Note: the PDK is modified. The flow below ran on ASAP7 with modified .lib files, in which the cells' delays, pin capacitances and power were randomly rescaled. The results are therefore not those of the original ASAP7. The other PDK files (.lef, .gds, wire RC) are unchanged.

[config.mk]
export PLATFORM = asap7
export DESIGN_NAME = rbi_mmu_acc_fault
export DESIGN_NICKNAME = d
export VERILOG_FILES = /design/src/rtl/rbi_mmu_acc_fault.sv
export SDC_FILE = /design/constraint.sdc
export NUM_CORES = 1
export LEC_CHECK = 0
export BUFFER_PORTS_ARGS = -buffer_cell BUFx2_ASAP7_75t_R
export CAP_MARGIN = 20
export CORE_UTILIZATION = 40
export CORNER = TC
export DETAILED_ROUTE_END_ITERATION = 10
export GPL_ROUTABILITY_DRIVEN = 0
export PLACE_DENSITY = 0.75
export SYNTH_ARGS = -nofsm -noshare
export SYNTH_HDL_FRONTEND = slang
export SYNTH_SLANG_ARGS = --single-unit
export TC_NLDM_LIB_FILES = /design/modified/asap7sc7p5t_AO_RVT_TT_nldm_211120.lib /design/modified/asap7sc7p5t_INVBUF_RVT_TT_nldm_220122.lib /design/modified/asap7sc7p5t_OA_RVT_TT_nldm_211120.lib /design/modified/asap7sc7p5t_SIMPLE_RVT_TT_nldm_211120.lib /design/modified/asap7sc7p5t_SEQ_RVT_TT_nldm_220123.lib
[constraint.sdc]
# times in ps, capacitances in fF
create_clock -name clock_i -period 520 [get_ports clock_i]
set_input_delay 104 -clock clock_i [delete_from_list [all_inputs] [get_ports clock_i]]
set_output_delay 104 -clock clock_i [all_outputs]
set_load 5 [all_outputs]
[src/rtl/rbi_mmu_acc_fault.sv]
// rbi_mmu_acc_fault: downstream stage of the MMU access checker.
//
// A request is latched when accepted (stage A). One edge later the checker's
// NoRwx/exception result for that request is sampled and the final outcome is
// registered (stage B), so respValid appears two clocks after the request when
// nothing stalls it. A checker Hold bounces the request through a one-cycle
// RETRY state that asks upstream to re-present it. After RETRY_MAX retries the
// next Hold is reported as a timeout exception. The first faulting address and
// code are kept for the trap unit until acknowledged.
//
// Ports
//   clock_i, reset_ni   core clock, asynchronous active-low reset
//   regInHold_i         freezes every register while high
//   reqValid_i          request presented; reqAddr_i/reqKind_i/reqUser_i describe it
//   chkExc_i            checker exception code for the request in stage B
//   chkNoRwx_i          checker NoRwx {Hold, NU, NC, NX, NW, NR}, same timing
//   reqReady_o          a new request can be accepted this cycle
//   reqRetry_o          one-cycle pulse: upstream re-presents the aligned request
//   respValid_o         one-cycle result strobe with respOk_o/respNoCache_o/respExc_o
//   fault*_o            sticky first-fault record, cleared by faultAck_i
//
// Prefetches never fault: any condition that would fault a prefetch (including
// a read denial or a retry timeout) is reported as respOk=0, respExc=0.

module rbi_mmu_acc_fault #(
  parameter int unsigned ADDR_W    = 48,
  parameter int unsigned RETRY_MAX = 7
) (
  input  logic              clock_i,
  input  logic              reset_ni,
  input  logic              regInHold_i,
  input  logic              reqValid_i,
  input  logic [ADDR_W-1:0] reqAddr_i,
  input  logic [1:0]        reqKind_i,
  input  logic              reqUser_i,
  input  logic [15:0]       chkExc_i,
  input  logic [5:0]        chkNoRwx_i,
  output logic              reqReady_o,
  output logic              reqRetry_o,
  output logic              respValid_o,
  output logic              respOk_o,
  output logic              respNoCache_o,
  output logic [15:0]       respExc_o,
  output logic              faultValid_o,
  output logic              faultOverrun_o,
  output logic [ADDR_W-1:0] faultAddr_o,
  output logic [15:0]       faultExc_o,
  input  logic              faultAck_i
);

  localparam logic [1:0] KindLoad     = 2'b00;
  localparam logic [1:0] KindStore    = 2'b01;
  localparam logic [1:0] KindIfetch   = 2'b10;
  localparam logic [1:0] KindPrefetch = 2'b11;

  localparam logic [15:0] ExcLoad    = 16'hA001;
  localparam logic [15:0] ExcStore   = 16'hA003;
  localparam logic [15:0] ExcIfetch  = 16'hA004;
  localparam logic [15:0] ExcUser    = 16'hA005;
  localparam logic [15:0] ExcTimeout = 16'hA00F;

  localparam logic [3:0] RetryMax = 4'(RETRY_MAX);

  typedef enum logic [1:0] {StIdle, StChk, StRetry} state_e;

  state_e            state_q, state_d;
  logic [ADDR_W-1:0] addr_q, addr_d;
  logic [1:0]        kind_q, kind_d;
  logic              user_q, user_d;
  logic [3:0]        retry_cnt_q, retry_cnt_d;
  logic              retry_q, retry_d;
  logic              resp_valid_q, resp_valid_d;
  logic              resp_ok_q, resp_ok_d;
  logic              resp_nc_q, resp_nc_d;
  logic [15:0]       resp_exc_q, resp_exc_d;
  logic              fault_valid_q, fault_valid_d;
  logic              fault_overrun_q, fault_overrun_d;
  logic [ADDR_W-1:0] fault_addr_q, fault_addr_d;
  logic [15:0]       fault_exc_q, fault_exc_d;

  logic        hold_hit, timeout, do_retry;
  logic        req_ready, accept, chk_now, deliver, fault_hit;
  logic [15:0] raw_exc, eval_exc;
  logic        eval_ok;

  // Hold from the checker only bounces the request while retries remain.
  assign hold_hit = chkNoRwx_i[5];
  assign timeout  = hold_hit && (retry_cnt_q == RetryMax);
  assign do_retry = hold_hit && !timeout;

  // Stage B frees the latch in the same cycle it delivers, allowing 1 req/clk.
  assign req_ready = (state_q == StIdle) || ((state_q == StChk) && !do_retry);
  assign accept    = reqValid_i && req_ready && !regInHold_i;
  assign chk_now   = (state_q == StChk) && !regInHold_i;
  assign deliver   = chk_now && !do_retry;

  // Outcome of the latched request against this cycle's checker result.
  always_comb begin
    raw_exc = '0;
    if (timeout) begin
      raw_exc = ExcTimeout;
    end else if (chkExc_i != '0) begin
      raw_exc = chkExc_i;
    end else if (user_q && chkNoRwx_i[4]) begin
      raw_exc = ExcUser;
    end else begin
      unique case (kind_q)
        KindLoad:     if (chkNoRwx_i[0]) raw_exc = ExcLoad;
        KindStore:    if (chkNoRwx_i[1]) raw_exc = ExcStore;
        KindIfetch:   if (chkNoRwx_i[2]) raw_exc = ExcIfetch;
        // Prefetch is a read probe: a read denial only squashes it.
        KindPrefetch: if (chkNoRwx_i[0]) raw_exc = ExcLoad;
      endcase
    end

    eval_ok = (raw_exc == '0);
    if (kind_q == KindPrefetch) begin
      eval_exc = '0;
    end else begin
      eval_exc = raw_exc;
    end
  end

  assign fault_hit = deliver && (eval_exc != '0);

  // Next-state logic; everything is committed only when regInHold_i is low.
  always_comb begin
    state_d         = state_q;
    addr_d          = addr_q;
    kind_d          = kind_q;
    user_d          = user_q;
    retry_cnt_d     = retry_cnt_q;
    retry_d         = 1'b0;
    resp_valid_d    = deliver;
    resp_ok_d       = deliver && eval_ok;
    resp_nc_d       = deliver && chkNoRwx_i[3];
    resp_exc_d      = deliver ? eval_exc : 16'h0000;
    fault_valid_d   = fault_valid_q;
    fault_overrun_d = fault_overrun_q;
    fault_addr_d    = fault_addr_q;
    fault_exc_d     = fault_exc_q;

    if (accept) begin
      addr_d = reqAddr_i;
      kind_d = reqKind_i;
      user_d = reqUser_i;
    end

    unique case (state_q)
      StIdle: begin
        if (accept) state_d = StChk;
      end
      StChk: begin
        if (do_retry) begin
          state_d = StRetry;
          retry_d = 1'b1;
        end else begin
          state_d     = accept ? StChk : StIdle;
          retry_cnt_d = '0;
        end
      end
      StRetry: begin
        state_d     = StChk;
        retry_cnt_d = retry_cnt_q + 4'd1;
      end
      default: state_d = StIdle;
    endcase

    // An acknowledge in the same cycle as a new fault drops the new fault.
    if (faultAck_i) begin
      fault_valid_d   = 1'b0;
      fault_overrun_d = 1'b0;
      fault_addr_d    = '0;
      fault_exc_d     = '0;
    end else if (fault_hit) begin
      if (!fault_valid_q) begin
        fault_valid_d = 1'b1;
        fault_addr_d  = addr_q;
        fault_exc_d   = eval_exc;
      end else begin
        fault_overrun_d = 1'b1;
      end
    end
  end

  always_ff @(posedge clock_i or negedge reset_ni) begin
    if (!reset_ni) begin
      state_q         <= StIdle;
      addr_q          <= '0;
      kind_q          <= '0;
      user_q          <= 1'b0;
      retry_cnt_q     <= '0;
      retry_q         <= 1'b0;
      resp_valid_q    <= 1'b0;
      resp_ok_q       <= 1'b0;
      resp_nc_q       <= 1'b0;
      resp_exc_q      <= '0;
      fault_valid_q   <= 1'b0;
      fault_overrun_q <= 1'b0;
      fault_addr_q    <= '0;
      fault_exc_q     <= '0;
    end else if (!regInHold_i) begin
      state_q         <= state_d;
      addr_q          <= addr_d;
      kind_q          <= kind_d;
      user_q          <= user_d;
      retry_cnt_q     <= retry_cnt_d;
      retry_q         <= retry_d;
      resp_valid_q    <= resp_valid_d;
      resp_ok_q       <= resp_ok_d;
      resp_nc_q       <= resp_nc_d;
      resp_exc_q      <= resp_exc_d;
      fault_valid_q   <= fault_valid_d;
      fault_overrun_q <= fault_overrun_d;
      fault_addr_q    <= fault_addr_d;
      fault_exc_q     <= fault_exc_d;
    end
  end

  assign reqReady_o     = req_ready;
  assign reqRetry_o     = retry_q;
  assign respValid_o    = resp_valid_q;
  assign respOk_o       = resp_ok_q;
  assign respNoCache_o  = resp_nc_q;
  assign respExc_o      = resp_exc_q;
  assign faultValid_o   = fault_valid_q;
  assign faultOverrun_o = fault_overrun_q;
  assign faultAddr_o    = fault_addr_q;
  assign faultExc_o     = fault_exc_q;

endmodule

[asap7_excerpts/config.mk]
# Some lines of asap7/config.mk
# The design's config.mk overrides what is set with ?=.
export DONT_USE_CELLS          = *x1p*_ASAP7* *xp*_ASAP7*
export DONT_USE_CELLS          += SDF* ICG*
export PLACE_DENSITY ?= 0.60
export MIN_ROUTING_LAYER       ?= M2
export MIN_CLK_ROUTING_LAYER   ?= M4
export MAX_ROUTING_LAYER       ?= M7
[asap7_excerpts/tech.lef]
# Some lines of asap7/lef/asap7_tech_1x_201209.lef
LAYER M2
  TYPE ROUTING ;
  DIRECTION HORIZONTAL ;
  WIDTH 0.018 ;
  PITCH 0.045 0.036 ;
END M2
LAYER M3
  TYPE ROUTING ;
  DIRECTION VERTICAL ;
  PITCH 0.036 ;
  WIDTH 0.018 ;
END M3
LAYER M4
  TYPE ROUTING ;
  DIRECTION HORIZONTAL ;
  PITCH 0.048 ;
  WIDTH 0.024 ;
END M4
LAYER M5
  TYPE ROUTING ;
  DIRECTION VERTICAL ;
  PITCH 0.048 ;
  WIDTH 0.024 ;
END M5
LAYER M6
  TYPE ROUTING ;
  DIRECTION HORIZONTAL ;
  PITCH 0.064 ;
  WIDTH 0.032 ;
END M6
LAYER M7
  TYPE ROUTING ;
  DIRECTION VERTICAL ;
  PITCH 0.064 ;
  WIDTH 0.032 ;
  TYPE ROUTING ;
  DIRECTION VERTICAL ;
END M7
# Some lines of asap7/lef/asap7sc7p5t_28_R_1x_220121a.lef
SITE asap7sc7p5t
  CLASS CORE ;
  SIZE 0.054 BY 0.270 ;
END asap7sc7p5t
[asap7_excerpts/setRC.tcl]
# Some lines of asap7/setRC.tcl
# kohm/um and fF/um, for estimates until the routed wires are extracted.
set_layer_rc -layer M2 -resistance 4.62311E-02 -capacitance 1.84542E-01
set_layer_rc -layer M3 -resistance 3.63251E-02 -capacitance 1.53955E-01
set_layer_rc -layer M4 -resistance 2.03083E-02 -capacitance 1.89434E-01
set_layer_rc -layer M5 -resistance 1.93005E-02 -capacitance 1.71593E-01
set_layer_rc -layer M6 -resistance 1.18619E-02 -capacitance 1.76146E-01
set_layer_rc -layer M7 -resistance 1.25311E-02 -capacitance 1.47030E-01
set_wire_rc -signal -resistance 3.23151E-02 -capacitance 1.73323E-01
set_wire_rc -clock -resistance 5.13971E-02 -capacitance 1.44549E-01
[asap7_excerpts/modified/cells.lib]
/* modified .lib: these are not the original PDK's values */
/* Excerpt of the modified library that the flow read. It holds, for a selection of cell families,
   the type with the most total area after synthesis of the first run. Some cells of the worst setup
   path after layout of the first run are included. Some of that path's arcs have their delay table,
   with only the index points near the path's slews and loads. Where several tables fit an arc's
   edges, the slowest sets its delay; tables that set no delay on this path are left out. The other
   tables are samples, cut to their first index points. All files have the units and conditions of
   the first. Everything else is left out. */
/* /design/modified/asap7sc7p5t_AO_RVT_TT_nldm_211120.lib (modified) */
library (asap7sc7p5t_AO_RVT_TT_nldm_211120) {
  delay_model : table_lookup;
  capacitive_load_unit (1,ff);
  leakage_power_unit : "1pW";
  time_unit : "1ps";
  voltage_unit : "1V";
  input_threshold_pct_fall : 50;
  input_threshold_pct_rise : 50;
  nom_voltage : 0.7;
  output_threshold_pct_fall : 50;
  output_threshold_pct_rise : 50;
  slew_lower_threshold_pct_fall : 10;
  slew_lower_threshold_pct_rise : 10;
  slew_upper_threshold_pct_fall : 90;
  slew_upper_threshold_pct_rise : 90;
  lu_table_template (delay_template_7x7_x1) {
    variable_1 : input_net_transition;
    variable_2 : total_output_net_capacitance;
  }
  power_lut_template (power_template_7x7_x1) {
    variable_1 : input_transition_time;
    variable_2 : total_output_net_capacitance;
  }
  cell (AO21x1_ASAP7_75t_R) {
    area : 0.08748;
    leakage_power () {
      value : 123.76;
    }
    pin (Y) {
      direction : output;
      function : "(A1 * A2) + (B)";
      internal_power () {
        related_pin : "B";
        when : "(!A1 * !A2)";
        rise_power (power_template_7x7_x1) {
          index_1 ("5, 10");
          index_2 ("0.72, 1.44");
          values ( \
            "0.128361, 0.13351", \
            "0.123078, 0.127936" \
          );
        }
      }
    }
    pin (A1) {
      direction : input;
      capacitance : 0.43926;
    }
    pin (A2) {
      direction : input;
      capacitance : 0.450316;
    }
    pin (B) {
      direction : input;
      capacitance : 0.450882;
    }
  }
  cell (AOI211x1_ASAP7_75t_R) {
    area : 0.17496;
    pin (Y) {
      direction : output;
      function : "(!A1 * !B * !C) + (!A2 * !B * !C)";
      timing () {
        related_pin : "A1";
        timing_sense : negative_unate;
        timing_type : combinational;
        cell_fall (delay_template_7x7_x1) {
          index_1 ("40, 80");
          index_2 ("0.72, 1.44, 2.88, 5.76");
          values ( \
            "31.785, 38.5944, 51.3091, 75.2859", \
            "40.812, 49.1554, 63.3624, 89.2959" \
          );
        }
      }
    }
    pin (A1) {
      direction : input;
      capacitance : 0.648868;
    }
    pin (A2) {
      direction : input;
      capacitance : 0.714996;
    }
    pin (B) {
      direction : input;
      capacitance : 0.695731;
    }
    pin (C) {
      direction : input;
      capacitance : 0.76171;
    }
  }
}
/* /design/modified/asap7sc7p5t_INVBUF_RVT_TT_nldm_220122.lib (modified) */
library (asap7sc7p5t_INVBUF_RVT_TT_nldm_211120) {
  lu_table_template (delay_template_7x7_x1) {
    variable_1 : input_net_transition;
    variable_2 : total_output_net_capacitance;
  }
  cell (BUFx2_ASAP7_75t_R) {
    area : 0.0729;
    leakage_power () {
      value : 148.704;
    }
    pin (Y) {
      direction : output;
      function : "A";
      timing () {
        related_pin : "A";
        timing_sense : positive_unate;
        timing_type : combinational;
        cell_fall (delay_template_7x7_x1) {
          index_1 ("5, 10");
          index_2 ("1.44, 2.88");
          values ( \
            "17.3609, 20.2266", \
            "18.945, 21.8312" \
          );
        }
      }
    }
    pin (A) {
      direction : input;
      capacitance : 0.539622;
    }
  }
  cell (INVx1_ASAP7_75t_R) {
    area : 0.04374;
    leakage_power () {
      value : 51.1588;
    }
    pin (Y) {
      direction : output;
      function : "!A";
      timing () {
        related_pin : "A";
        timing_sense : negative_unate;
        timing_type : combinational;
        cell_rise (delay_template_7x7_x1) {
          index_1 ("5, 10");
          index_2 ("0.72, 1.44");
          values ( \
            "7.59787, 10.8254", \
            "9.5693, 12.7775" \
          );
        }
      }
    }
    pin (A) {
      direction : input;
      capacitance : 0.446348;
    }
  }
}
/* /design/modified/asap7sc7p5t_OA_RVT_TT_nldm_211120.lib (modified) */
library (asap7sc7p5t_OA_RVT_TT_nldm_211120) {
  lu_table_template (delay_template_7x7_x1) {
    variable_1 : input_net_transition;
    variable_2 : total_output_net_capacitance;
  }
  power_lut_template (power_template_7x7_x1) {
    variable_1 : input_transition_time;
    variable_2 : total_output_net_capacitance;
  }
  cell (OAI22x1_ASAP7_75t_R) {
    area : 0.1458;
    leakage_power () {
      value : 239.284;
    }
    pin (Y) {
      direction : output;
      function : "(!A1 * !A2) + (!B1 * !B2)";
      timing () {
        related_pin : "A2";
        timing_sense : negative_unate;
        timing_type : combinational;
        when : "(!A1 * B1 * !B2)";
        cell_rise (delay_template_7x7_x1) {
          index_1 ("40, 80");
          index_2 ("0.72, 1.44, 2.88");
          values ( \
            "21.4777, 26.36, 34.4197", \
            "28.2523, 34.5545, 45.2704" \
          );
        }
      }
      internal_power () {
        related_pin : "B2";
        when : "(!A1 * A2 * !B1)";
        rise_power (power_template_7x7_x1) {
          index_1 ("5, 10");
          index_2 ("0.72, 1.44, 2.88");
          values ( \
            "0.455627, 0.456622, 0.45847", \
            "0.448415, 0.448588, 0.453559" \
          );
        }
      }
    }
    pin (A1) {
      direction : input;
      capacitance : 0.888324;
    }
    pin (A2) {
      direction : input;
      capacitance : 1.00281;
    }
    pin (B1) {
      direction : input;
      capacitance : 0.812361;
    }
    pin (B2) {
      direction : input;
      capacitance : 0.931086;
    }
  }
}
/* /design/modified/asap7sc7p5t_SIMPLE_RVT_TT_nldm_211120.lib (modified) */
library (asap7sc7p5t_SIMPLE_RVT_TT_nldm_211120) {
  lu_table_template (delay_template_7x7_x1) {
    variable_1 : input_net_transition;
    variable_2 : total_output_net_capacitance;
  }
  cell (AND3x1_ASAP7_75t_R) {
    area : 0.08748;
    leakage_power () {
      value : 107.813;
    }
    pin (Y) {
      direction : output;
      function : "(A * B * C)";
      timing () {
        related_pin : "A";
        timing_sense : positive_unate;
        timing_type : combinational;
        cell_rise (delay_template_7x7_x1) {
          index_1 ("5, 10, 20");
          index_2 ("0.72, 1.44, 2.88");
          values ( \
            "27.8171, 32.6207, 40.8358", \
            "29.4627, 34.3264, 42.4472", \
            "33.1027, 37.8266, 46.0273" \
          );
        }
      }
    }
    pin (A) {
      direction : input;
      capacitance : 0.536677;
    }
    pin (B) {
      direction : input;
      capacitance : 0.503244;
    }
    pin (C) {
      direction : input;
      capacitance : 0.502584;
    }
  }
  cell (NAND2x1_ASAP7_75t_R) {
    area : 0.08748;
    leakage_power () {
      value : 101.271;
    }
    pin (Y) {
      direction : output;
      function : "(!A) + (!B)";
      timing () {
        related_pin : "A";
        timing_sense : negative_unate;
        timing_type : combinational;
        cell_rise (delay_template_7x7_x1) {
          index_1 ("5, 10, 20");
          index_2 ("0.72, 1.44");
          values ( \
            "9.44316, 12.1406", \
            "11.0042, 13.7901", \
            "14.3331, 17.0666" \
          );
        }
      }
    }
    pin (A) {
      direction : input;
      capacitance : 1.0694;
    }
    pin (B) {
      direction : input;
      capacitance : 1.06956;
    }
  }
  cell (NOR2x1_ASAP7_75t_R) {
    area : 0.08748;
    leakage_power () {
      value : 89.4485;
    }
    pin (Y) {
      direction : output;
      function : "(!A * !B)";
    }
    pin (A) {
      direction : input;
      capacitance : 0.741006;
    }
    pin (B) {
      direction : input;
      capacitance : 0.752713;
    }
  }
  cell (NOR3x2_ASAP7_75t_R) {
    area : 0.2916;
    pin (Y) {
      direction : output;
      function : "(!A * !B * !C)";
      timing () {
        related_pin : "C";
        timing_sense : negative_unate;
        timing_type : combinational;
        cell_rise (delay_template_7x7_x1) {
          index_1 ("20, 40, 80");
          index_2 ("2.88, 5.76");
          values ( \
            "30.6464, 39.9877", \
            "36.1812, 46.4166", \
            "43.3636, 55.2586" \
          );
        }
      }
    }
    pin (A) {
      direction : input;
      capacitance : 1.97051;
    }
    pin (B) {
      direction : input;
      capacitance : 1.92706;
    }
    pin (C) {
      direction : input;
      capacitance : 1.77769;
    }
  }
  cell (OR2x2_ASAP7_75t_R) {
    area : 0.08748;
    pin (Y) {
      direction : output;
      function : "(A) + (B)";
      timing () {
        related_pin : "B";
        timing_sense : positive_unate;
        timing_type : combinational;
        cell_fall (delay_template_7x7_x1) {
          index_1 ("20, 40");
          index_2 ("1.44, 2.88");
          values ( \
            "37.1575, 41.8147", \
            "45.2419, 49.969" \
          );
        }
      }
    }
    pin (A) {
      direction : input;
      capacitance : 0.410441;
    }
    pin (B) {
      direction : input;
      capacitance : 0.421819;
    }
  }
  cell (OR3x1_ASAP7_75t_R) {
    area : 0.08748;
    leakage_power () {
      value : 97.7986;
    }
    pin (Y) {
      direction : output;
      function : "(A) + (B) + (C)";
    }
    pin (A) {
      direction : input;
      capacitance : 0.479122;
    }
    pin (B) {
      direction : input;
      capacitance : 0.44798;
    }
    pin (C) {
      direction : input;
      capacitance : 0.448212;
    }
  }
  cell (TIEHIx1_ASAP7_75t_R) {
    area : 0.04374;
    leakage_power () {
      value : 0.876833;
    }
    pin (H) {
      direction : output;
      function : "1";
    }
  }
  cell (XOR2x2_ASAP7_75t_R) {
    area : 0.16038;
    leakage_power () {
      value : 315.869;
    }
    pin (Y) {
      direction : output;
      function : "(A * !B) + (!A * B)";
      timing () {
        related_pin : "A";
        timing_sense : positive_unate;
        timing_type : combinational;
        when : "!B";
        cell_rise (delay_template_7x7_x1) {
          index_1 ("5, 10");
          index_2 ("1.44, 2.88, 5.76");
          values ( \
            "24.1892, 28.2916, 35.3224", \
            "25.4559, 29.5555, 36.5862" \
          );
        }
      }
    }
    pin (A) {
      direction : input;
      capacitance : 0.690628;
    }
    pin (B) {
      direction : input;
      capacitance : 0.729023;
    }
  }
}
/* /design/modified/asap7sc7p5t_SEQ_RVT_TT_nldm_220123.lib (modified) */
library (asap7sc7p5t_SEQ_RVT_TT_nldm_220123) {
  lu_table_template (delay_template_7x7) {
    variable_1 : input_net_transition;
    variable_2 : total_output_net_capacitance;
  }
  power_lut_template (passive_power_template_7x1) {
    variable_1 : input_transition_time;
  }
  cell (DFFASRHQNx1_ASAP7_75t_R) {
    area : 0.37908;
    leakage_power () {
      value : 337.609;
    }
    pin (QN) {
      direction : output;
      function : "IQN";
      timing () {
        related_pin : "CLK";
        timing_sense : non_unate;
        timing_type : rising_edge;
        cell_rise (delay_template_7x7) {
          index_1 ("5, 10");
          index_2 ("0.72, 1.44, 2.88");
          values ( \
            "54.3632, 59.861, 68.9017", \
            "56.1913, 61.6873, 70.7342" \
          );
        }
      }
    }
    pin (CLK) {
      direction : input;
      capacitance : 0.379577;
      internal_power () {
        when : "(!D * !RESETN * !SETN * !QN)";
        rise_power (passive_power_template_7x1) {
          index_1 ("5, 10");
          values ( \
            "0.232302, 0.229774" \
          );
        }
      }
    }
    pin (D) {
      direction : input;
      capacitance : 0.460577;
    }
    pin (RESETN) {
      direction : input;
      capacitance : 0.606628;
    }
    pin (SETN) {
      direction : input;
      capacitance : 0.885149;
    }
    ff (IQN,IQNN) {
      clear : "!SETN";
      clocked_on : "CLK";
      next_state : "!D";
      preset : "!RESETN";
    }
  }
}
(results with the modified .lib)
======== Use of the excerpt's cells after synthesis of the first run ========
cells by type
  cell type                      count  area (um2)
  DFFASRHQNx1                    143    54.208
  OAI22x1                        58     8.456
  AO21x1                         64     5.599
  NOR2x1                         58     5.074
  INVx1                          100    4.374
  BUFx2                          30     2.187
  AND3x1                         7      0.612
  OR3x1                          7      0.612
  NAND2x1                        5      0.437
  OR2x2                          5      0.437
  NOR3x2                         1      0.292
  AOI211x1                       1      0.175
  XOR2x2                         1      0.160
  TIEHIx1                        1      0.044
  types not in the excerpt (18)  76     9.769
  all cells                      557    92.437

======== Worst setup path after layout of the first run, arc by arc ========
Extracted parasitics: loads include the wires, and delays are computed at the effective capacitance, not at the whole load.
launch
  path type ............................... input -> register
  arrival at the input port ............... 104.0 ps
arc by arc
  cell type  arc      transitions   wire delay to the input (ps)  input transition (ps)  fanout  load capacitance (fF)  arc delay (ps)
  BUFx2      A to Y   fall to fall  0.0                           0.1                    3       1.37                   15.7
  OR4x1      D to Y   fall to fall  0.1                           8.8                    1       0.66                   50.4
  OR4x1      D to Y   fall to fall  0.1                           18.1                   2       3.26                   69.5
  NOR3x2     C to Y   fall to rise  0.7                           44.0                   5       3.20                   38.0
  AOI211x1   A1 to Y  rise to fall  0.3                           42.1                   2       1.85                   42.7
  AO31x2     A3 to Y  fall to fall  0.2                           54.0                   4       2.89                   49.7
  OR2x2      B to Y   fall to fall  0.2                           21.8                   2       2.75                   42.0
  BUFx6f     A to Y   fall to fall  0.3                           21.6                   31      36.79                  35.1
  OAI22x1    A2 to Y  fall to rise  9.4                           56.6                   1       0.74                   24.4
end of the path
  data arrival time ....................... 482.7 ps
  required time ........................... 566.8 ps
  slack ................................... 84.1 ps

(results with the modified .lib)
==> results of run 1 <==
[through the flow]
step	utilization [%]	cells	area [µm²]	power (mW)
after floorplan	-	699	98.65	0.6026
after global placement	47.88	932	109.9	0.6649
after detailed placement	47.88	932	109.9	0.6687
after CTS	50.46	964	115.8	1.047
after global routing	50.46	964	115.8	1.076
final	50.46	964	115.8	1.043
[sequential cells by signal, indices dropped and copies added (netlist names)]
signal,count
addr_q,48
faultAddr_o,48
faultExc_o,16
respExc_o,16
retry_cnt_q,4
kind_q,2
state_q,2
faultOverrun_o,1
faultValid_o,1
reqRetry_o,1
respNoCache_o,1
respOk_o,1
respValid_o,1
user_q,1
[cell usage in the layout, fill, tap and decap left out, types with 6 or more instances in the layout]
| cell | netlist | final |
|---|---|---|
| AND3x1 | 7 | 7 |
| AO21x1 | 64 | 64 |
| AO22x1 | 20 | 20 |
| BUFx10 | 0 | 17 |
| BUFx2 | 30 | 163 |
| BUFx6f | 0 | 6 |
| DFFASRHQNx1 | 143 | 143 |
| INVx1 | 100 | 101 |
| NOR2x1 | 58 | 58 |
| OAI22x1 | 58 | 58 |
| OR3x1 | 7 | 7 |
| TIEHIx1 | 1 | 143 |
[critical path, stage by stage]
cell      delay, ps
BUFx2            16
OR4x1            50
OR4x1            69
NOR3x2           38
AOI211x1         43
AO31x2           50
OR2x2            42
BUFx6f           35
OAI22x1          24
[cell type report]
type	count	area, µm²	area share [%]
Tap cell	112	3.266	2.821
Clock inverter	10	1.283	1.108
Sequential cell	143	54.21	46.83
Timing Repair Buffer	172	13.02	11.25
Inverter	100	4.374	3.778
Clock buffer	22	4.622	3.992
Tie cell	143	6.255	5.403
Multi-Input combinational cell	262	28.74	24.82
[logic make-up (layout without fill, tap and decap cells)]
| logic type | Yosys count | after routing | synth area share (%) |
|---|---|---|---|
| AND/OR/NAND/NOR | 99 | 99 | 9.984 |
| buffers and inverters | 151 | 304 | 10.22 |
| other | 1 | 143 | 0.04732 |
| XOR/XNOR | 1 | 1 | 0.1735 |
| flip-flops | 143 | 143 | 58.64 |
| AO/OA/AOI/OAI | 162 | 162 | 20.93 |
[path summary, 6_finish.rpt]
path	start	end	slack [ps]	depth (start not counted)
worst max-delay path	chkExc_i[7]	faultAddr_o[2]	84	9
worst min-delay path	reset_ni	addr_q[24]	43	1
worst max register to register	retry_cnt_q[0]	addr_q[14]	86	7
worst min register to register	addr_q[46]	faultAddr_o[46]	56	1
max in group asynchronous	reset_ni	respExc_o[4]	321	2
min in group clock_i	reqAddr_i[44]	addr_q[44]	51	2
[cells in the mapped netlist, types with 4 or more instances]
library cell and number:
AND3x1 7, DFFASRHQNx1 143, BUFx2 30, BUFx12f 6
NOR2x1 58, OR3x1 7, AO22x1 20, AO21x1 64
INVx1 100, OAI22x1 58, OR2x2 5, BUFx3 15
OR4x1 4, AND2x2 5, OA21x2 4, AOI21x1 4
NAND2x1 5
[routing by layer]
layer  global-route usage [%]  vias to the layer above
M3                      15.16                      385
M5                      3.192                        0
M1                          -                     2236
M4                      2.808                      127
M6                          0                        0
M7                          0                        -
M2                      17.28                     3386
[power by group]
part / internal (mW) / switching (mW) / leakage [nW]
sequential: 0.309 / 0.0573 / 25.9
clock: 0.256 / 0.122 / 8.59
combinational: 0.149 / 0.149 / 49.8
total: 0.714 / 0.328 / 84.3
==> results.md, run 1 <==
- Ratio of cells with drive above 1 in the final layout: between 20% and 30%
- Startpoint Class: primary input
- Peak supply drop: 0.002557 V
- Synthesis-to-layout area growth: 25.24%
- Residual DRC count: 0
- Critical Path AT: 483 ps
- Synth unique cells: 32
- IO buf count: 164
- Nets: about 920
- YS warnings: 1
- Hold Buf Count CTS: 0
- DRT M2 WL: 711 µm
- Proportion of netlist area held by the largest area contributor: 58.64%
- Chip height: 17.20 µm
- Most used flip-flop cell after synthesis: DFFASRHQNx1
- Syn Inst Count: 557
- Final HPWL DP: 1324 µm
- CTS max path bufs: 2
- Final period util: 83.82%
- Core Area: 229.4 µm²
- Vias in the first global route: ~5800
- # setup viols final: 0
- Vias/cell: 6.363
- Worst slew margin: 37.18%
- Row cnt: 56
- IO Pins: 165
- Worst Hold Class: primary input to async pin
- Slew @ Worst Pin: 201.0 ps
- Die Span X: 17.20 µm
- Dpl ws: roughly 16 ps
- Crit path max fanout: 31
- CTS Root Cell: BUFx4
- Max_cap viols: 0
- Synthesized flop and latch total: 143
- GRT Total Usage: 7.780%
- Inserted Clock Buffers: 17
- Achievable Freq: 2.294 GHz
- Leading area contributor after synthesis: DFFASRHQNx1
- Htree depth: 4
- Syn Area/Cell: 0.1660 µm²
- Pwr dens: 9007 nW/µm²
- Antenna Violating Nets Remaining: 0
- Top Layer Used: M5
- Worst-path clk slew: 14 ps
- Wire per inst: roughly 2.0 µm
- Unrepaired setup endpoints after global routing: no
- Routed WL: roughly 1900 µm
- Critical Path RT: 567 ps
- Sum Neg Setup Slack: 0 ps
- Post-Syn Area: 92.44 µm²
- Critical path endpoint category: flop
- # Post-CTS Setup Buffers: 0
- Skew final: ~6.2 ps
- TritonCTS Sinks: 143
- Worst Slack Setup Final: 84.13 ps
- Total gr overflow: 0
- Top post-synthesis cells by area: DFFASRHQNx1, OAI22x1, AO21x1
- Worst skew pair latency: 79 ps
- Initial DRC count: 120
- M3 Wirelength: 926 µm
- Setup CP Type: primary input to flop
- Sequential share of the synthesized area: 58.64%
- Post-synth ARST share: 100.0%
- Filler instances: 1153
- Via count: a little over 6000
- Tmin final: ~440 ps
- Global-route wire length before repair: 2941 µm
- 1st-pass router iterations: 2
- PostCTS Resize Cnt: 0
- Pin count of the biggest net entering global routing: 103
- Status: completed
- Diode count: 0
- Final Hold Slack: 43.08 ps
- Wire length on M4: 161 µm
- Pins Over Slew Limit: 0
- CTS tree: done
- Initial Util: 40.29%
- Final hold violation count: 0
- Leak Pwr: 84.26 nW
- Die area: roughly 300 µm²
Power figures use the tool's default switching activity.
==> run 2: changes to the inputs <==
PLACE_DENSITY = 0.78   (was 0.75)
clock period = 360 ps   (was 520 ps; I/O delays follow)
(results with the modified .lib)
==> results.md, run 2 (same netlist as run 1, synthesis figures left out) <==
- Htree depth: 4
- Cell area after layout: 127.1 µm²
- Unrepaired setup endpoints after global routing: yes
- Die area: 295.9 µm²
- Skew final: 7.615 ps
- GRT Total Usage: between 8 and 9%
- Commonest non-fill, non-tap cells in the layout: BUFx2, DFFASRHQNx1, TIEHIx1
- Tmin final: 384.9 ps
- Ratio of cells with drive above 1 in the final layout: between 30% and 40%
- TritonCTS Sinks: approximately 140
- Final hold violation count: 0
- Slew @ Worst Pin: around 140 ps
- Pins Over Slew Limit: 0
- CTS max path bufs: 2
- IO buf count: 164
- Antenna Violating Nets Remaining: 0
- Placed cell count: 978
- Max_cap viols: 0
- IO Pins: between 150 and 200
- Placed Area: approximately 110 µm²
- Chip height: 17.20 µm
- Final HPWL DP: 1412 µm
- Most common cell after layout, fill and taps aside: BUFx2
- Failing checks: setup timing
- Final std cells w/o fill: just over 1000
- Wire per inst: 2.012 µm
- Row cnt: 56
- Critical Path AT: 434 ps
- Core Area: 229.4 µm²
- Initial DRC count: 171
- Worst slew margin: a little under three fifths
- Inserted Clock Buffers: 17
- # setup viols final: just over 100
- Setup CP Type: primary input to flop
- Peak supply drop: 0.004185 V
- Worst-path clk slew: 14 ps
- Initial Util: approximately two fifths
- Die Span X: 17.20 µm
- Diode count: 0
- Nets: 989
- Vias/cell: 6.363
- CTS Root Cell: BUFx4
- Leak Pwr: around 110 nW
- Worst Slack Setup Final: -24.89 ps
- Final period util: 106.9%
- Critical path endpoint category: flop
- Global-route wire length before repair: 3133 µm
- 1st-pass router iterations: 4
- Worst skew pair latency: 80 ps
- Total gr overflow: 0
- Routed WL: about 2100 µm
- Pin count of the biggest net entering global routing: 60
- Filler instances: 1111
- Achievable Freq: 2.598 GHz
- Residual DRC count: 0
- Via count: 6573
- CTS tree: done
- Synthesis-to-layout area growth: 37.54%
- Status: finished with violations
- Startpoint Class: primary input
- Worst Hold Class: primary input to async pin
- R2r worst-path depth: 7
- Crit path max fanout: 22
- Pwr dens: 12410 nW/µm²
- Vias in the first global route: between 6000 and 7000
- Critical Path RT: 409 ps
run 2: per-stage QoR:
step	util, %	hold WS, ps	total power [mW]	TNS [ps]	setup WS (ps)
floorplan	-	49.57	0.8722	-5812	-92.44
global placement	49.89	59.55	1.003	-6246	-97.96
detailed placement	49.89	58.75	1.008	-6711	-103.9
CTS	52.74	10.96	1.508	-970.3	-17.99
global route	55.41	4.151	1.628	-2560	-33.92
finish	55.41	5.634	1.577	-1425	-24.89
run 2: repair_timing:
item | CTS | global route
hold buffers | 1 | 0
endpoints found under the hold margin | 7 | 0
setup endpoints to repair | 107 | 117
setup buffers | 5 | 11
cloned | 2 | 8
pin swaps | 51 | 14
gates resized for setup | 21 | 71
run 2: final cells by class:
type | instances | area, µm² | share of cell area [%]
Clock buffer | 19 | 3.835 | 3.016
Inverter | 100 | 4.374 | 3.440
Tie cell | 143 | 6.255 | 4.920
Sequential cell | 143 | 54.21 | 42.64
Clock inverter | 10 | 0.8748 | 0.6881
Multi-Input combinational cell | 262 | 31.41 | 24.70
Tap cell | 112 | 3.266 | 2.569
Timing Repair Buffer | 244 | 22.92 | 18.03
run 2: final timing paths:
path / from / to / slack [ps]
min in group clock_i: reqAddr_i[35] / addr_q[35] / 18
worst max-delay path: chkExc_i[7] / faultExc_o[4] / -25
worst max register to register: retry_cnt_q[1] / faultExc_o[7] / -22
worst min register to register: addr_q[27] / faultAddr_o[27] / 55
max in group asynchronous: reset_ni / addr_q[30] / 233
worst min-delay path: reset_ni / addr_q[40] / 6
run 2: routing by layer:
layer / part of all wire, % / track usage [%] / routed length (µm)
M7: 0 / 0 / 0
M5: 4.3 / 2.839 / 90
M6: 0 / 0 / 0
M4: 12 / 3.713 / 245
M3: 47 / 15.04 / 968
M2: 37 / 19.47 / 773
run 2: worst max-delay path, cell delays in order:
cell and delay (ps):
BUFx2 16, OR4x1 55, OR4x1 65, NOR3x2 32
AOI211x1 39, AO31x2 49, OR2x6 47, BUFx12f 23
OAI22x1 23
run 2: power breakdown:
group / switching [mW] / internal (mW)
logic: 0.243 / 0.318
registers: 0.0925 / 0.447
clock network: 0.168 / 0.309
total: 0.504 / 1.07
==> run 3: changes to the inputs <==
ABC_AREA = 1   (was unset)
PLACE_DENSITY = 0.76   (was 0.78)
(results with the modified .lib)
==> results.md, run 3 <==
- Total gr overflow: 0
- Pin count of the biggest net entering global routing: 66
- R2R setup slack: -35 ps
- Achievable Freq: 2.531 GHz
- Failing checks: setup timing
- Sw Ratio: 36.47%
- TritonCTS Sinks: 143
- Post-Syn Area: 126.4 µm²
- Pins Over Slew Limit: 0
- Sequential share of the synthesized area: 42.89%
- CP peak stage delay: 70 ps
- Critical path endpoint category: flop
- Unrepaired setup endpoints after global routing: yes
- Leading area contributor after synthesis: DFFASRHQNx1
- Htree depth: 4
- Final period util: 109.8%
- Core Area: 310.8 µm²
- Family with the most delay on the worst path: simple AND/OR/NAND/NOR gates
- Filler instances: between 1000 and 1500
- Syn Inst Count: between 800 and 900
- Synthesis-to-layout area growth: 30.72%
- CTS max path bufs: 2
- Critical-path cell list: BUFx3, INVx4, NAND3x2, INVx4, NAND3x2, OAI21x1, NAND2x1, OR2x2, OAI21x1, NAND2x2, NAND2x2, OAI21x1, BUFx6f, BUFx6f, NAND2x2, NAND2x2
- Routed WL: 2593 µm
- Critical Path RT: 419 ps
- Largest family of logic cells by synthesized area: simple AND/OR/NAND/NOR gates
- Worst skew pair latency: approximately 81 ps
- Xor/xnor share of the synthesized area: 0%
- Reg area: 54.21 µm²
- Nets: 1290
- Most common cell on crit path: NAND2x2
- Diode count: 0
- Ratio of cells with drive above 1 in the final layout: 47.02%
- # setup viols final: 114
- Clock Power Share: 23.7%
- Inserted Clock Buffers: 17
- Pwr dens: 13200 nW/µm²
- Crit path max fanout: 5
- Final hold violation count: 0
- Synth unique cells: 31
- Die area: approximately 400 µm²
- Worst-path clk slew: 14 ps
- Worst Slack Setup Final: -35.14 ps
- Top post-synthesis cells by area: DFFASRHQNx1, NAND2x2, NAND3x1
- Sum Neg Setup Slack: -3384 ps
- Initial DRC count: 104
- 1st-pass router iterations: 3
- Antenna Violating Nets Remaining: 0
- Status: finished with violations
- Leak Pwr: 143.8 nW
- Tmin final: 395.1 ps
- Simple-gate share of the synthesized area: 37.52%
- Die Span X: ~20 µm
- Initial Util: approximately 41%
- Worst Hold Class: primary input to async pin
- Gate power share: 49.0%
- Vias in the first global route: 8044
- Compound-Gate Fraction of Synth Area: 8.617%
- Multi-input gate area in the final layout: 61.48 µm²
- Most used flip-flop cell after synthesis: DFFASRHQNx1
- Final Hold Slack: around 11 ps
- Sequential power share: a little over a quarter
- Peak supply drop: 0.003526 V
- Row cnt: 65
- Setup CP Type: flop to flop
- Switching power of the nets: 0.7955 mW
- Most common cell after layout, fill and taps aside: NAND2x2
- CTS tree: done
- Synthesized flop and latch total: roughly 140
- Adder-cell area share of the yosys netlist: 0%
- Wire per inst: 1.916 µm
- Chip height: a little under 20 µm
- Skew final: between 5 and 6 ps
- Internal: 1.386 mW
- Final HPWL DP: 1867 µm
- Critical Path AT: 454 ps
- Power, Total: about 2.2 mW
- Global-route wire length before repair: 4160 µm
- Vias/cell: 6.099
- Post-synth ARST share: 100.0%
- Most frequent cell after synthesis: DFFASRHQNx1
- Worst slew margin: 44.04%
- Max_cap viols: 0
- YS warnings: 1
- Proportion of netlist area held by the largest area contributor: 42.89%
- Via count: 8252
- Startpoint Class: flop
- Commonest non-fill, non-tap cells in the layout: NAND2x2, BUFx2, DFFASRHQNx1, TIEHIx1, INVx1
- Slew @ Worst Pin: 179.1 ps
- Syn Area/Cell: roughly 0.15 µm²
- Slowest stage cell, crit path: DFFASRHQNx1
- Crit path buf inv count: 5
- GRT Total Usage: 8.439%
- Residual DRC count: 0
- Top post-synthesis cells by count: DFFASRHQNx1, INVx1, NAND2x2
- IO Pins: 165
- CTS Root Cell: BUFx4
- IO buf count: ~160
## run 3: power by group through the flow
stage	sequential [mW]	combinational (mW)	clock (mW)
after CTS	0.589	1.05	0.525
after global routing	0.603	1.11	0.538
after global placement	0.584	0.960	0
final	0.596	1.07	0.517
after floorplan	0.577	0.763	0
after detailed placement	0.584	0.968	0
## run 3: logic make-up (layout without fill, tap and decap cells)
group	after synthesis	after routing
flops	143	143
simple gates	377	378
buf+inv	208	459
other cells	1	143
compound gates	100	100
## run 3: worst reg2reg max path, stage by stage (launching register included)
cell	delay (ps)
DFFASRHQNx1	70
BUFx3	26
INVx4	10
NAND3x2	11
INVx4	14
NAND3x2	22
OAI21x1	22
NAND2x1	14
OR2x2	30
OAI21x1	18
NAND2x2	19
NAND2x2	11
OAI21x1	26
BUFx6f	29
BUFx6f	30
NAND2x2	13
NAND2x2	10
## run 3: final timing paths
path / from / endpoint / depth (start not counted)
max: retry_cnt_q[1] / faultAddr_o[2] / 16
min: reset_ni / addr_q[5] / 2
max reg2reg: retry_cnt_q[1] / faultAddr_o[2] / 16
min reg2reg: respExc_o[13] / respExc_o[13] / 1
max in group asynchronous: reset_ni / faultAddr_o[13] / 3
min in group clock_i: reqAddr_i[27] / addr_q[27] / 2
## run 3: area by class of cell
class / count / share of cell area, %
multi-input combinational: 478 / 37.21
sequential: 143 / 32.81
timing repair buffer: 280 / 16.63
inverter: 149 / 4.218
tie: 143 / 3.786
clock buffer: 23 / 2.674
tap: 130 / 2.294
clock inverter: 7 / 0.3706
## run 3: stage by stage
step	std cells	setup WS (ps)	util [%]	area, µm²
6_report	1353	-35.14	53.15	165.2
2_1_floorplan	971	-34.45	-	132.8
4_1_cts	1351	-39.48	52.56	163.4
5_1_grt	1353	-52.51	53.15	165.2
3_3_place_gp	1295	-48.83	48.62	151.1
3_5_place_dp	1295	-55.66	48.62	151.1
## run 3: timing repair
action,CTS,global route
hold endpoints to repair,0,6
gates resized for setup,84,37
cloned,14,0
setup buffers,13,5
setup endpoints to repair,130,132
pin swaps,14,12
hold buffers,0,1
## run 3: routing by layer
| layer | vias up | global-route usage, % | wire length [µm] |
|---|---|---|---|
| M7 | - | 0 | 0 |
| M5 | 0 | 2.969 | 122 |
| M1 | 3131 | - | - |
| M6 | 0 | 0 | 0 |
| M2 | 4538 | 18.61 | 936 |
| M3 | 461 | 17.01 | 1288 |
| M4 | 122 | 2.772 | 245 |
